$ cat src/rtl/seg_buf_arbiter.sv
// seg_buf_arbiter: owns the eight-digit seven-segment buffer and the anode scan.
// Two requesters share the buffer through a round-robin req/gnt arbiter.
// Segments and anodes are active-low.
//
// Handshake: a requester raises req[i] with its cmd/idx/data and holds all of
// them stable until it sees gnt[i]. The command is sampled and executed at the
// edge that sets gnt[i]; gnt[i] is then high for exactly one cycle, during which
// the requester may drop req[i] or present its next command.
module seg_buf_arbiter #(
  parameter int         TICK_DIV = 10000,
  parameter logic [6:0] BLANK    = 7'h7F
) (
  input  logic       clk,
  input  logic       reset,
  input  logic [1:0] req,
  input  logic [1:0] cmd0,
  input  logic [2:0] idx0,
  input  logic [6:0] data0,
  input  logic [1:0] cmd1,
  input  logic [2:0] idx1,
  input  logic [6:0] data1,
  output logic [1:0] gnt,
  output logic       busy,
  output logic [6:0] HEX,
  output logic [7:0] AN
);

  localparam int CW = (TICK_DIV > 1) ? $clog2(TICK_DIV) : 1;
  localparam logic [CW-1:0] TICK_LAST = CW'(TICK_DIV - 1);

  localparam logic [1:0] CMD_WRITE = 2'b00;
  localparam logic [1:0] CMD_SHR   = 2'b01;
  localparam logic [1:0] CMD_SHL   = 2'b10;

  typedef enum logic [1:0] {ST_IDLE, ST_HOLD, ST_CLEAR} state_t;

  state_t        state;
  logic [6:0]    digits [8];
  logic          rr_last;
  logic [2:0]    clr_ptr;
  logic [CW-1:0] scan_cnt;

  logic          win;
  logic [1:0]    sel_cmd;
  logic [2:0]    sel_idx;
  logic [6:0]    sel_data;

  // Pick the winner (lone requester, or the one not served last on a tie) and mux its command.
  always_comb begin
    win = 1'b0;
    if (req == 2'b10) begin
      win = 1'b1;
    end else if (req == 2'b11) begin
      win = ~rr_last;
    end
    sel_cmd  = win ? cmd1  : cmd0;
    sel_idx  = win ? idx1  : idx0;
    sel_data = win ? data1 : data0;
  end

  // Arbitration FSM: grants, executes commands on the digit buffer, walks the clear pointer.
  always_ff @(posedge clk or negedge reset) begin
    if (!reset) begin
      state   <= ST_IDLE;
      gnt     <= 2'b00;
      busy    <= 1'b0;
      rr_last <= 1'b1;
      clr_ptr <= 3'd0;
      for (int k = 0; k < 8; k++) digits[k] <= BLANK;
    end else begin
      gnt <= 2'b00;
      case (state)
        ST_IDLE: begin
          if (req != 2'b00) begin
            gnt     <= win ? 2'b10 : 2'b01;
            rr_last <= win;
            busy    <= 1'b1;
            state   <= ST_HOLD;
            case (sel_cmd)
              CMD_WRITE: digits[sel_idx] <= sel_data;
              CMD_SHR: begin
                for (int k = 7; k > 0; k--) digits[k] <= digits[k-1];
                digits[0] <= sel_data;
              end
              CMD_SHL: begin
                for (int k = 0; k < 7; k++) digits[k] <= digits[k+1];
                digits[7] <= BLANK;
              end
              default: begin
                clr_ptr <= 3'd0;
                state   <= ST_CLEAR;
              end
            endcase
          end
        end
        ST_HOLD: begin
          state <= ST_IDLE;
          busy  <= 1'b0;
        end
        ST_CLEAR: begin
          digits[clr_ptr] <= BLANK;
          clr_ptr         <= clr_ptr + 3'd1;
          if (clr_ptr == 3'd7) begin
            state <= ST_IDLE;
            busy  <= 1'b0;
          end
        end
        default: begin
          state <= ST_IDLE;
          busy  <= 1'b0;
        end
      endcase
    end
  end

  // Anode scan: free-running divider, rotate the low anode bit left on every tick.
  always_ff @(posedge clk or negedge reset) begin
    if (!reset) begin
      scan_cnt <= '0;
      AN       <= 8'hFE;
    end else if (scan_cnt == TICK_LAST) begin
      scan_cnt <= '0;
      AN       <= {AN[6:0], AN[7]};
    end else begin
      scan_cnt <= scan_cnt + CW'(1);
    end
  end

  // Segment output: the digit whose anode is low; blank if the anode pattern is not one-hot-low.
  always_comb begin
    HEX = BLANK;
    case (AN)
      8'hFE:   HEX = digits[0];
      8'hFD:   HEX = digits[1];
      8'hFB:   HEX = digits[2];
      8'hF7:   HEX = digits[3];
      8'hEF:   HEX = digits[4];
      8'hDF:   HEX = digits[5];
      8'hBF:   HEX = digits[6];
      8'h7F:   HEX = digits[7];
      default: HEX = BLANK;
    endcase
  end

endmodule

$ cat config.mk
export PLATFORM = asap7
export DESIGN_NAME = seg_buf_arbiter
export DESIGN_NICKNAME = d
export VERILOG_FILES = /design/src/rtl/seg_buf_arbiter.sv
export SDC_FILE = /design/constraint.sdc
export NUM_CORES = 1
export LEC_CHECK = 0
export BUFFER_PORTS_ARGS = -buffer_cell BUFx2_ASAP7_75t_R
export CORE_MARGIN = 0.5
export CORE_UTILIZATION = 56
export CORNER = TC
export CTS_BUF_LIST = BUFx2_ASAP7_75t_R BUFx4_ASAP7_75t_R BUFx8_ASAP7_75t_R
export DETAILED_ROUTE_END_ITERATION = 16
export HOLD_SLACK_MARGIN = 8.0
export PLACE_DENSITY = 0.8
export SYNTH_ARGS = -nofsm -noshare
export SYNTH_HDL_FRONTEND = slang
export SYNTH_SLANG_ARGS = --single-unit
$ cat constraint.sdc
# times in ps, capacitances in fF
create_clock -name clk -period 350 [get_ports clk]
set_input_delay 70 -clock clk [delete_from_list [all_inputs] [get_ports clk]]
set_output_delay 70 -clock clk [all_outputs]
set_load 1 [all_outputs]
==> summary.txt, run 1 <==
Die
  • Core area: 143 um^2
  • Total Die Area: between 150 and 200 um^2
  • Initial Util: 57.4%
  • Row cnt: 44
  • Io pins: between 40 and 50
  • DIE HEIGHT: 13.1 um
  • Die W: 13.1 um

Clocking
  • Clock Sinks: 87
  • Post-CTS Hold Fix Bufs: 0
  • CTS root buffer: BUFx4
  • CTS tree: built
  • CTS buffer count: 9
  • Clk buf depth: 2
  • Worst-path clk slew: 28 ps
  • Clock Latency Late Sink: 67 ps
  • H-tree Lvls: 3

Synthesis
  • Cell area after synthesis: 82.2 um^2
  • XOR/XNOR Fraction of Synth Area: 1.99%
  • Mean Syn Cell Area: 0.157 um^2
  • Seq/Total Area, Yosys: 40.1%
  • Post-synth top area share: 40.1%
  • Top cells by area, synth: DFFASRHQNx1, OA222x2, AOI22x1
  • Post-synthesis compound-gate area fraction: approximately 37%
  • Adder-Cell Fraction of Synth Area: 0%
  • Gate Count Post-Synth: 522
  • Yosys top cell by area: DFFASRHQNx1
  • Netlist cell types: 38
  • Synthesized flop and latch total: 87
  • Simple-Gate Fraction of Synth Area: 13.5%
  • Largest family of logic cells by synthesized area: compound AO/OA/AOI/OAI gates
  • Synth Warn #: 1

Finish
  • Final instance area: 94.5 um^2
  • Ant diodes: 0
  • Layout area overhead: 14.9%
  • Nets: 690
  • Share of cells above drive strength 1: 34.9%
  • Filler Cells Inserted: 749

STA
  • Clock skew: 5.82 ps
  • Tmin final: between 400 and 500 ps
  • Slew Viols, Final: 0
  • Final setup violation count: 7
  • Final worst setup slack: -76.0 ps
  • Worst slew pin tran: approximately 170 ps
  • Tcrit/Tclk final: 122%
  • Unrepaired setup endpoints after global routing: yes
  • Rel. slew slack: 47.7%
  • Fmax: 2350 MHz
  • Hold Vio Cnt, Final: 0
  • TNS Setup: -501 ps

Global routing
  • Tot GR Track Use: between 10% and 20%
  • Largest net degree at the start of global routing: 48
  • Total grt overflow: 0
  • First-pass GRT wire length: 3040 um
  • Vias in the first global route: 5804

Critical path
  • Crit path kind: register to output port
  • CP Capture Point: HEX[5]
  • CP required: 280 ps
  • Crit end category: output port
  • Crit-path max FO: 6
  • Critical Path AT: roughly 360 ps
  • Worst r2r path cells: 6
  • Worst r2r dst: digits[34]$_DFFE_PN1P_
  • Reg2reg setup slack: between 20 and 25 ps
  • Reg-to-reg startpoint: state[1]$_DFFE_PN0P_
  • Startpoint types: register
  • Worst setup path start: AN[3]$_DFFE_PN1P_

Detailed routing
  • DRT iter0 DRCs: 223
  • Total number of vias: between 6000 and 7000
  • Vias per cell: roughly 9
  • WL final: ~1900 um
  • Detailed Routing Iterations Pass 1: 6
  • Drt drc: 0
  • Antenna Violating Nets Remaining: 0
  • DR WL/cell: 2.51 um

Power
  • Logic pwr share: 43.2%
  • Cell leakage power: 70.6 nW
  • Sw Pwr: just over 0.6 mW
  • P per Cell Area: 14600 nW/um^2
  • Switching part of the total: 44.1%
  • Clock share of power: 12.7%
  • Power share of the sequential group: 44.0%
  • Power Internal: 0.770 mW
  • Power Total: 1.38 mW
  • Peak supply drop: 3.59 mV

Placed design
  • Post-placement cell area: 91.8 um^2
  • IO Port Bufs: 45
  • Dpl hpwl: 1420 um
  • Pre-CTS setup slack: between 1.5 and 2 ps
  • Global placer's final weighted congestion: 0.572

Status
  • Failing checks: negative setup slack
  • Status: finished, violations left

Run
  • Max-cap viol count: 0

Worst hold path
  • Type of the tightest min-delay check: primary input to asynchronous set/reset pin
## kinds of logic after synthesis
group / Yosys count
buf+inv: 84
xor+xnor: 10
compound gates: 222
flops: 87
other cells: 1
simple gates: 118
## layer usage
metal / up-vias / global-route usage [%] / wire length (um)
M7: - / 0 / 0
M6: 0 / 0 / 0
M5: 0 / 2.52 / 33
M4: 47 / 3.89 / 265
M3: 701 / 28.0 / 988
M2: 3635 / 32.2 / 610
M1: 2254 / - / -
## Yosys cell counts
cell type     n
AND2x2       14
AO21x2        2
OR5x1         6
AND3x1        9
OA22x2       16
INVx1        41
NOR2x1        4
OR2x6         1
XNOR2x1       2
BUFx3        13
AOI221x1      1
AOI21x1      10
OA21x2       19
AO21x1       20
AND4x2        1
OR3x1        23
OA211x2      17
AOI211x1      1
AO221x1      15
NAND2x1      30
NAND3x1       2
AOI22x1      49
OA222x2      42
INVx3         1
OAI21x1       3
XOR2x2        6
DFFASRHQNx1  87
OR4x1        13
BUFx2        20
TIEHIx1       1
OAI22x1      25
BUFx6f        8
AND4x1        4
AO32x1        2
OR2x2         9
BUFx5         1
NAND2x2       2
XNOR2x2       2
## worst max-delay path, cell delays in order, from the launching register on
cell and delay (ps):
DFFASRHQNx1 65, OR4x1 49, OR3x1 37, OR3x1 37
BUFx6f 26, OAI22x1 13, OR3x1 23, OR2x2 20
BUFx3 16
## power groups by stage
| stage | clock network [mW] | registers [mW] | logic [mW] |
|---|---|---|---|
| 2_1_floorplan | 0 | 0.559 | 0.543 |
| 3_3_place_gp | 0 | 0.610 | 0.570 |
| 3_5_place_dp | 0 | 0.609 | 0.581 |
| 4_1_cts | 0.175 | 0.602 | 0.581 |
| 5_1_grt | 0.184 | 0.608 | 0.620 |
| 6_report | 0.175 | 0.606 | 0.595 |
## stage by stage
stage | hold WS, ps | util, % | std cells
after detailed placement | 58.9 | 64.2 | 736
final | 30.4 | 66.0 | 755
after global routing | 29.4 | 66.0 | 755
after global placement | 57.6 | 64.2 | 736
after floorplan | 43.3 | - | 608
after CTS | 31.8 | 65.8 | 753
## how the worst min path moves through the flow
| stage | slack, ps | from | to | depth (start not counted) |
|---|---|---|---|---|
| after floorplan | 43 | reset | AN[1]$_DFFE_PN1P_ | 0 |
| after global placement | 58 | scan_cnt[0]$_DFF_PN0_ | scan_cnt[0]$_DFF_PN0_ | 0 |
| after detailed placement | 59 | scan_cnt[0]$_DFF_PN0_ | scan_cnt[0]$_DFF_PN0_ | 0 |
| after CTS | 32 | reset | digits[21]$_DFFE_PN1P_ | 1 |
| after global routing | 29 | reset | digits[31]$_DFFE_PN1P_ | 1 |
| final | 30 | reset | digits[31]$_DFFE_PN1P_ | 1 |
## layout by cell type (no fill, tap or decap), types with 20 or more instances in the layout
cell and n:
INVx1 41, OA222x2 42, OAI22x1 25, OR3x1 23, TIEHIx1 87, AO21x1 20, NAND2x1 30, DFFASRHQNx1 87
AOI22x1 49, BUFx2 38, BUFx3 34
## registers in the layout, indices dropped and copies added, names as in the netlist
signal    count
AN            8
busy          1
clr_ptr       3
digits       56
gnt           2
rr_last       1
scan_cnt     14
state         2
## final cells by class
class / instances / area [um^2] / area share (%)
inverter: 42 / 1.87 / 1.98
clock buffer: 11 / 1.17 / 1.23
multi-input combinational: 350 / 43.4 / 46.0
clock inverter: 5 / 0.889 / 0.942
timing repair buffer: 85 / 7.77 / 8.23
tap: 88 / 2.57 / 2.72
sequential: 87 / 33.0 / 34.9
tie: 87 / 3.81 / 4.03
## repair_timing
item | in CTS | in global routing
setup buffers | 1 | 2
pin swaps | 13 | 6
setup endpoints to repair | 7 | 13
resized for setup | 8 | 1
No activity file was read; power rests on OpenSTA's default activity.
==> inputs of run 2 (changes only) <==
Settings changed: REMOVE_ABC_BUFFERS set to 1.
==> summary.txt, run 2 (synthesis gave the netlist of run 1 again) <==
Global routing
  • Tot GR Track Use: about 13%
  • Total grt overflow: 0
  • Largest net degree at the start of global routing: 48
  • Vias in the first global route: 5746
  • First-pass GRT wire length: around 3000 um

Detailed routing
  • DRT iter0 DRCs: 359
  • DRT M2 WL: between 600 and 700 um
  • M3 routed WL: 994 um
  • Detailed Routing Iterations Pass 1: 4
  • Vias per cell: 8.58
  • Total number of vias: 6511
  • Antenna Violating Nets Remaining: 0
  • WL M4: 237 um
  • Drt drc: 0
  • DR WL/cell: 2.48 um
  • WL final: roughly 1900 um

Critical path
  • Reg-to-reg startpoint: rr_last$_DFFE_PN1P_
  • Crit path kind: register to output port
  • Crit-path max FO: 7
  • Reg2reg setup slack: 19 ps
  • Crit end category: output port
  • Worst r2r path cells: 6
  • Worst r2r dst: digits[6]$_DFFE_PN1P_
  • CP required: 280 ps
  • Critical Path AT: 354 ps
  • Startpoint types: register

Placed design
  • IO Port Bufs: 45
  • Placed cell count: 740
  • Pre-CTS setup slack: -3.96 ps
  • Global placer's final weighted congestion: 0.620
  • Dpl hpwl: 1390 um
  • Post-placement cell area: 92.1 um^2

STA
  • Final worst setup slack: -74.3 ps
  • TNS Setup: -496 ps
  • Unrepaired setup endpoints after global routing: yes
  • Hold Vio Cnt, Final: 0
  • Tcrit/Tclk final: 121%
  • Slew Viols, Final: 0
  • Worst slew pin tran: 167 ps
  • Fmax: 2360 MHz
  • Rel. slew slack: 47.9%
  • Final hold slack: 26.2 ps
  • Final setup violation count: 7
  • Tmin final: about 420 ps
  • Clock skew: 5.28 ps

Run
  • Max-cap viol count: 0

Finish
  • Share of cells above drive strength 1: 35.3%
  • Layout area overhead: 15.2%
  • Nets: slightly below 700
  • Area of the multi-input gates: between 40 and 50 um^2
  • Max FFs per register: 56
  • Ant diodes: 0
  • Largest regs: digits (56), scan_cnt (14), AN (8)
  • Largest reg by FF count: digits
  • Final instance area: 94.7 um^2
  • Storage element area: 33.0 um^2
  • Final core occ: about two thirds
  • Non-filler cells in the finished layout: roughly 760
  • Most frequent cells in the layout: DFFASRHQNx1, TIEHIx1, AOI22x1, OA222x2, INVx1
  • Filler Cells Inserted: 691

Power
  • Peak supply drop: between 3 and 4 mV
  • Power Total: ~1.4 mW
  • Cell leakage power: 70.6 nW
  • P per Cell Area: 14600 nW/um^2

Status
  • Status: finished, violations left
  • Failing checks: negative setup slack

Clocking
  • CTS buffer count: 9
  • Worst-path clk slew: 31 ps
  • Clk buf depth: 2
  • CTS root buffer: BUFx4
  • H-tree Lvls: 3
  • Clock Latency Late Sink: 68 ps
  • Clock Sinks: 87
  • CTS tree: built

Die
  • DIE HEIGHT: 13.1 um
  • Die W: ~13 um
  • Total Die Area: 172 um^2
  • Row cnt: 44
  • Io pins: 46
  • Initial Util: 57.4%
  • Core area: 143 um^2

Worst hold path
  • Type of the tightest min-delay check: primary input to asynchronous set/reset pin
[run 2: final cells by class]
| class | count | share of cell area [%] |
|---|---|---|
| tie | 87 | 4.02 |
| tap | 88 | 2.71 |
| clock inverter | 7 | 1.28 |
| clock buffer | 9 | 0.970 |
| inverter | 42 | 1.97 |
| multi-input combinational | 350 | 45.9 |
| timing repair buffer | 89 | 8.38 |
| sequential | 87 | 34.8 |
[run 2: power breakdown]
| group | internal, mW | switching [mW] |
|---|---|---|
| Clock | 0.0606 | 0.120 |
| Combinational | 0.274 | 0.323 |
| Sequential | 0.431 | 0.173 |
[run 2: routing by layer]
metal  track usage, %  share of wire, %
M7                  0                 0
M6                  0                 0
M5               3.14               2.1
M4               2.98                13
M3               27.8                53
M2               31.6                32
[run 2: timing repair]
action,CTS,global route
cloned,0,0
hold buffers,0,1
setup buffers,1,1
gates resized for setup,7,2
pin swaps,15,6
endpoints found under the hold margin,0,2
endpoints found under the setup margin,7,7
[run 2: how the worst max path moves through the flow]
stage                              startpoint                     end  depth (start not counted)
after global routing        AN[3]$_DFFE_PN1P_                  HEX[4]                          8
final                       AN[3]$_DFFE_PN1P_                  HEX[4]                          8
after global placement      AN[6]$_DFFE_PN1P_                  HEX[1]                          7
after floorplan           rr_last$_DFFE_PN1P_  digits[10]$_DFFE_PN1P_                          5
after detailed placement    AN[3]$_DFFE_PN1P_                  HEX[4]                          7
after CTS                   AN[0]$_DFFE_PN0P_                  HEX[4]                          7
[run 2: critical path, stage by stage (launching register included)]
cell and delay, ps:
DFFASRHQNx1 66, OR4x1 48, OR3x1 37, OR3x1 33, BUFx6f 23, OA22x2 28, NAND2x1 11, OR4x1 19
BUFx3 18
==> inputs of run 3 (changes only) <==
Settings changed: CORE_UTILIZATION 56 to 55, CTS_BUF_LIST BUFx2_ASAP7_75t_R BUFx4_ASAP7_75t_R BUFx8_ASAP7_75t_R to not set, PLACE_DENSITY 0.8 to 0.79.
==> summary.txt, run 3 (synthesis gave the netlist of run 1 again) <==
Power
  • Power share of the sequential group: roughly 44%
  • Power Total: 1.38 mW
  • Clock share of power: about an eighth
  • Peak supply drop: 3.98 mV
  • Cell leakage power: ~70 nW
  • Logic pwr share: between 40 and 50%
  • Switching part of the total: 43.9%
  • P per Cell Area: 14600 nW/um^2
  • Power Internal: 0.775 mW
  • Sw Pwr: 0.606 mW

Finish
  • Largest regs: digits (56), scan_cnt (14), AN (8)
  • Share of cells above drive strength 1: between 30% and 40%
  • Area of the multi-input gates: 43.4 um^2
  • Filler Cells Inserted: 765
  • Most frequent cells in the layout: DFFASRHQNx1, TIEHIx1, AOI22x1, OA222x2, INVx1
  • Max FFs per register: 56
  • Largest reg by FF count: digits
  • Ant diodes: 0
  • Final core occ: 64.1%
  • Layout area overhead: 15.2%
  • Non-filler cells in the finished layout: 761
  • Storage element area: around 33 um^2
  • Nets: 695

Placed design
  • IO Port Bufs: 45
  • Placed cell count: 743
  • Dpl hpwl: around 1400 um
  • Global placer's final weighted congestion: 0.608

Detailed routing
  • WL final: 1920 um
  • Vias per cell: approximately 8.4
  • Total number of vias: around 6400
  • Drt drc: 0
  • DRT iter0 DRCs: 273
  • DR WL/cell: 2.52 um
  • Antenna Violating Nets Remaining: 0
  • Detailed Routing Iterations Pass 1: 4

STA
  • Slew Viols, Final: 0
  • Rel. slew slack: 47.2%
  • TNS Setup: -489 ps
  • Hold Vio Cnt, Final: 0
  • Clock skew: 4.85 ps
  • Final setup violation count: 7
  • Fmax: around 2400 MHz
  • Final hold slack: 23.0 ps
  • Unrepaired setup endpoints after global routing: yes
  • Worst slew pin tran: 169 ps
  • Tcrit/Tclk final: 122%
  • Final worst setup slack: -75.4 ps
  • Tmin final: 425 ps

Critical path
  • Reg-to-reg startpoint: rr_last$_DFFE_PN1P_
  • Crit-path max FO: 7
  • Crit path kind: register to output port
  • Slowest cell on the critical path: DFFASRHQNx1
  • Crit end category: output port
  • Max incr delay on CP: around 65 ps
  • Critical Path AT: 355 ps
  • Worst path bufs/invs: 2
  • Worst setup path start: AN[3]$_DFFE_PN1P_
  • CP required: 280 ps
  • Worst-path cell chain: OR4x1, OR3x1, OR3x1, BUFx6f, OA22x2, NAND2x1, OR4x1, BUFx3
  • Startpoint types: register
  • Crit path max-delay family: simple AND/OR/NAND/NOR gates

Clocking
  • CTS tree: built
  • Clock Sinks: 87
  • Clock Latency Late Sink: 67 ps
  • Worst-path clk slew: about 29 ps
  • CTS buffer count: 9
  • Clk buf depth: 2
  • CTS root buffer: BUFx4
  • H-tree Lvls: 3

Die
  • Die W: 13.2 um
  • DIE HEIGHT: 13.2 um
  • Io pins: between 40 and 50
  • Core area: 148 um^2
  • Total Die Area: 175 um^2
  • Initial Util: 55.7%
  • Row cnt: 45

Run
  • Max-cap viol count: 0

Global routing
  • Total grt overflow: 0
  • Largest net degree at the start of global routing: 48
  • First-pass GRT wire length: roughly 3000 um
  • Tot GR Track Use: 13.4%
  • Vias in the first global route: 5797

Status
  • Failing checks: negative setup slack
  • Status: finished, violations left

Worst hold path
  • Type of the tightest min-delay check: primary input to asynchronous set/reset pin
-- run 3: cell count changes in the layout (fill, tap and decap cells not counted), sizes merged --
cell     before  now
CKINVDC       2    1
INV          47   46
BUF          98  100
-- run 3: final cells by class --
| class | count | area share (%) |
|---|---|---|
| flip-flops and latches | 87 | 34.8 |
| clock inverters | 5 | 0.739 |
| multi-input cells | 350 | 45.9 |
| repair buffers | 90 | 8.58 |
| inverters | 42 | 1.99 |
| well taps | 90 | 2.77 |
| tie cells | 87 | 4.02 |
| clock buffers | 10 | 1.19 |
-- run 3: per-layer routing --
metal  part of all wire, %  routed length [um]  global-route usage (%)
M3                      53                1010                    28.6
M4                      14                 271                    3.09
M5                     1.9                  37                    3.01
M7                       0                   0                       0
M6                       0                   0                       0
M2                      31                 595                    30.8
-- run 3: repair_timing --
action                     4_1_cts  5_1_grt
hold endpoints to repair         0        2
resized for setup               11        1
setup endpoints to repair        7        7
hold buffers                     0        1
pin swaps                       15        4
setup buffers                    0        2
-- run 3: path summary, 6_finish.rpt --
check / endpoint / slack [ps] / depth (start not counted)
worst max register to register: digits[45]$_DFFE_PN1P_ / 17 / 6
worst min register to register: digits[4]$_DFFE_PN1P_ / 66 / 1
worst max-delay path: HEX[4] / -75 / 8
worst min-delay path: AN[0]$_DFFE_PN0P_ / 23 / 2
max in group asynchronous: digits[46]$_DFFE_PN1P_ / 209 / 3
min in group clk: gnt[1]$_DFF_PN0_ / 59 / 3
-- run 3: power groups by stage --
stage / Clock [mW] / Combinational [mW] / Sequential (mW)
2_1_floorplan: 0 / 0.474 / 0.574
3_3_place_gp: 0 / 0.584 / 0.603
3_5_place_dp: 0 / 0.594 / 0.605
4_1_cts: 0.178 / 0.595 / 0.597
5_1_grt: 0.187 / 0.625 / 0.607
6_report: 0.177 / 0.602 / 0.602
-- run 3: per-stage QoR --
| stage | setup slack [ps] | instance area [um^2] |
|---|---|---|
| after detailed placement | -9.27 | 92.2 |
| after global placement | -3.54 | 92.2 |
| after floorplan | -80.5 | 82.1 |
| final | -75.4 | 94.7 |
| after CTS | -75.1 | 94.4 |
| after global routing | -87.6 | 94.7 |
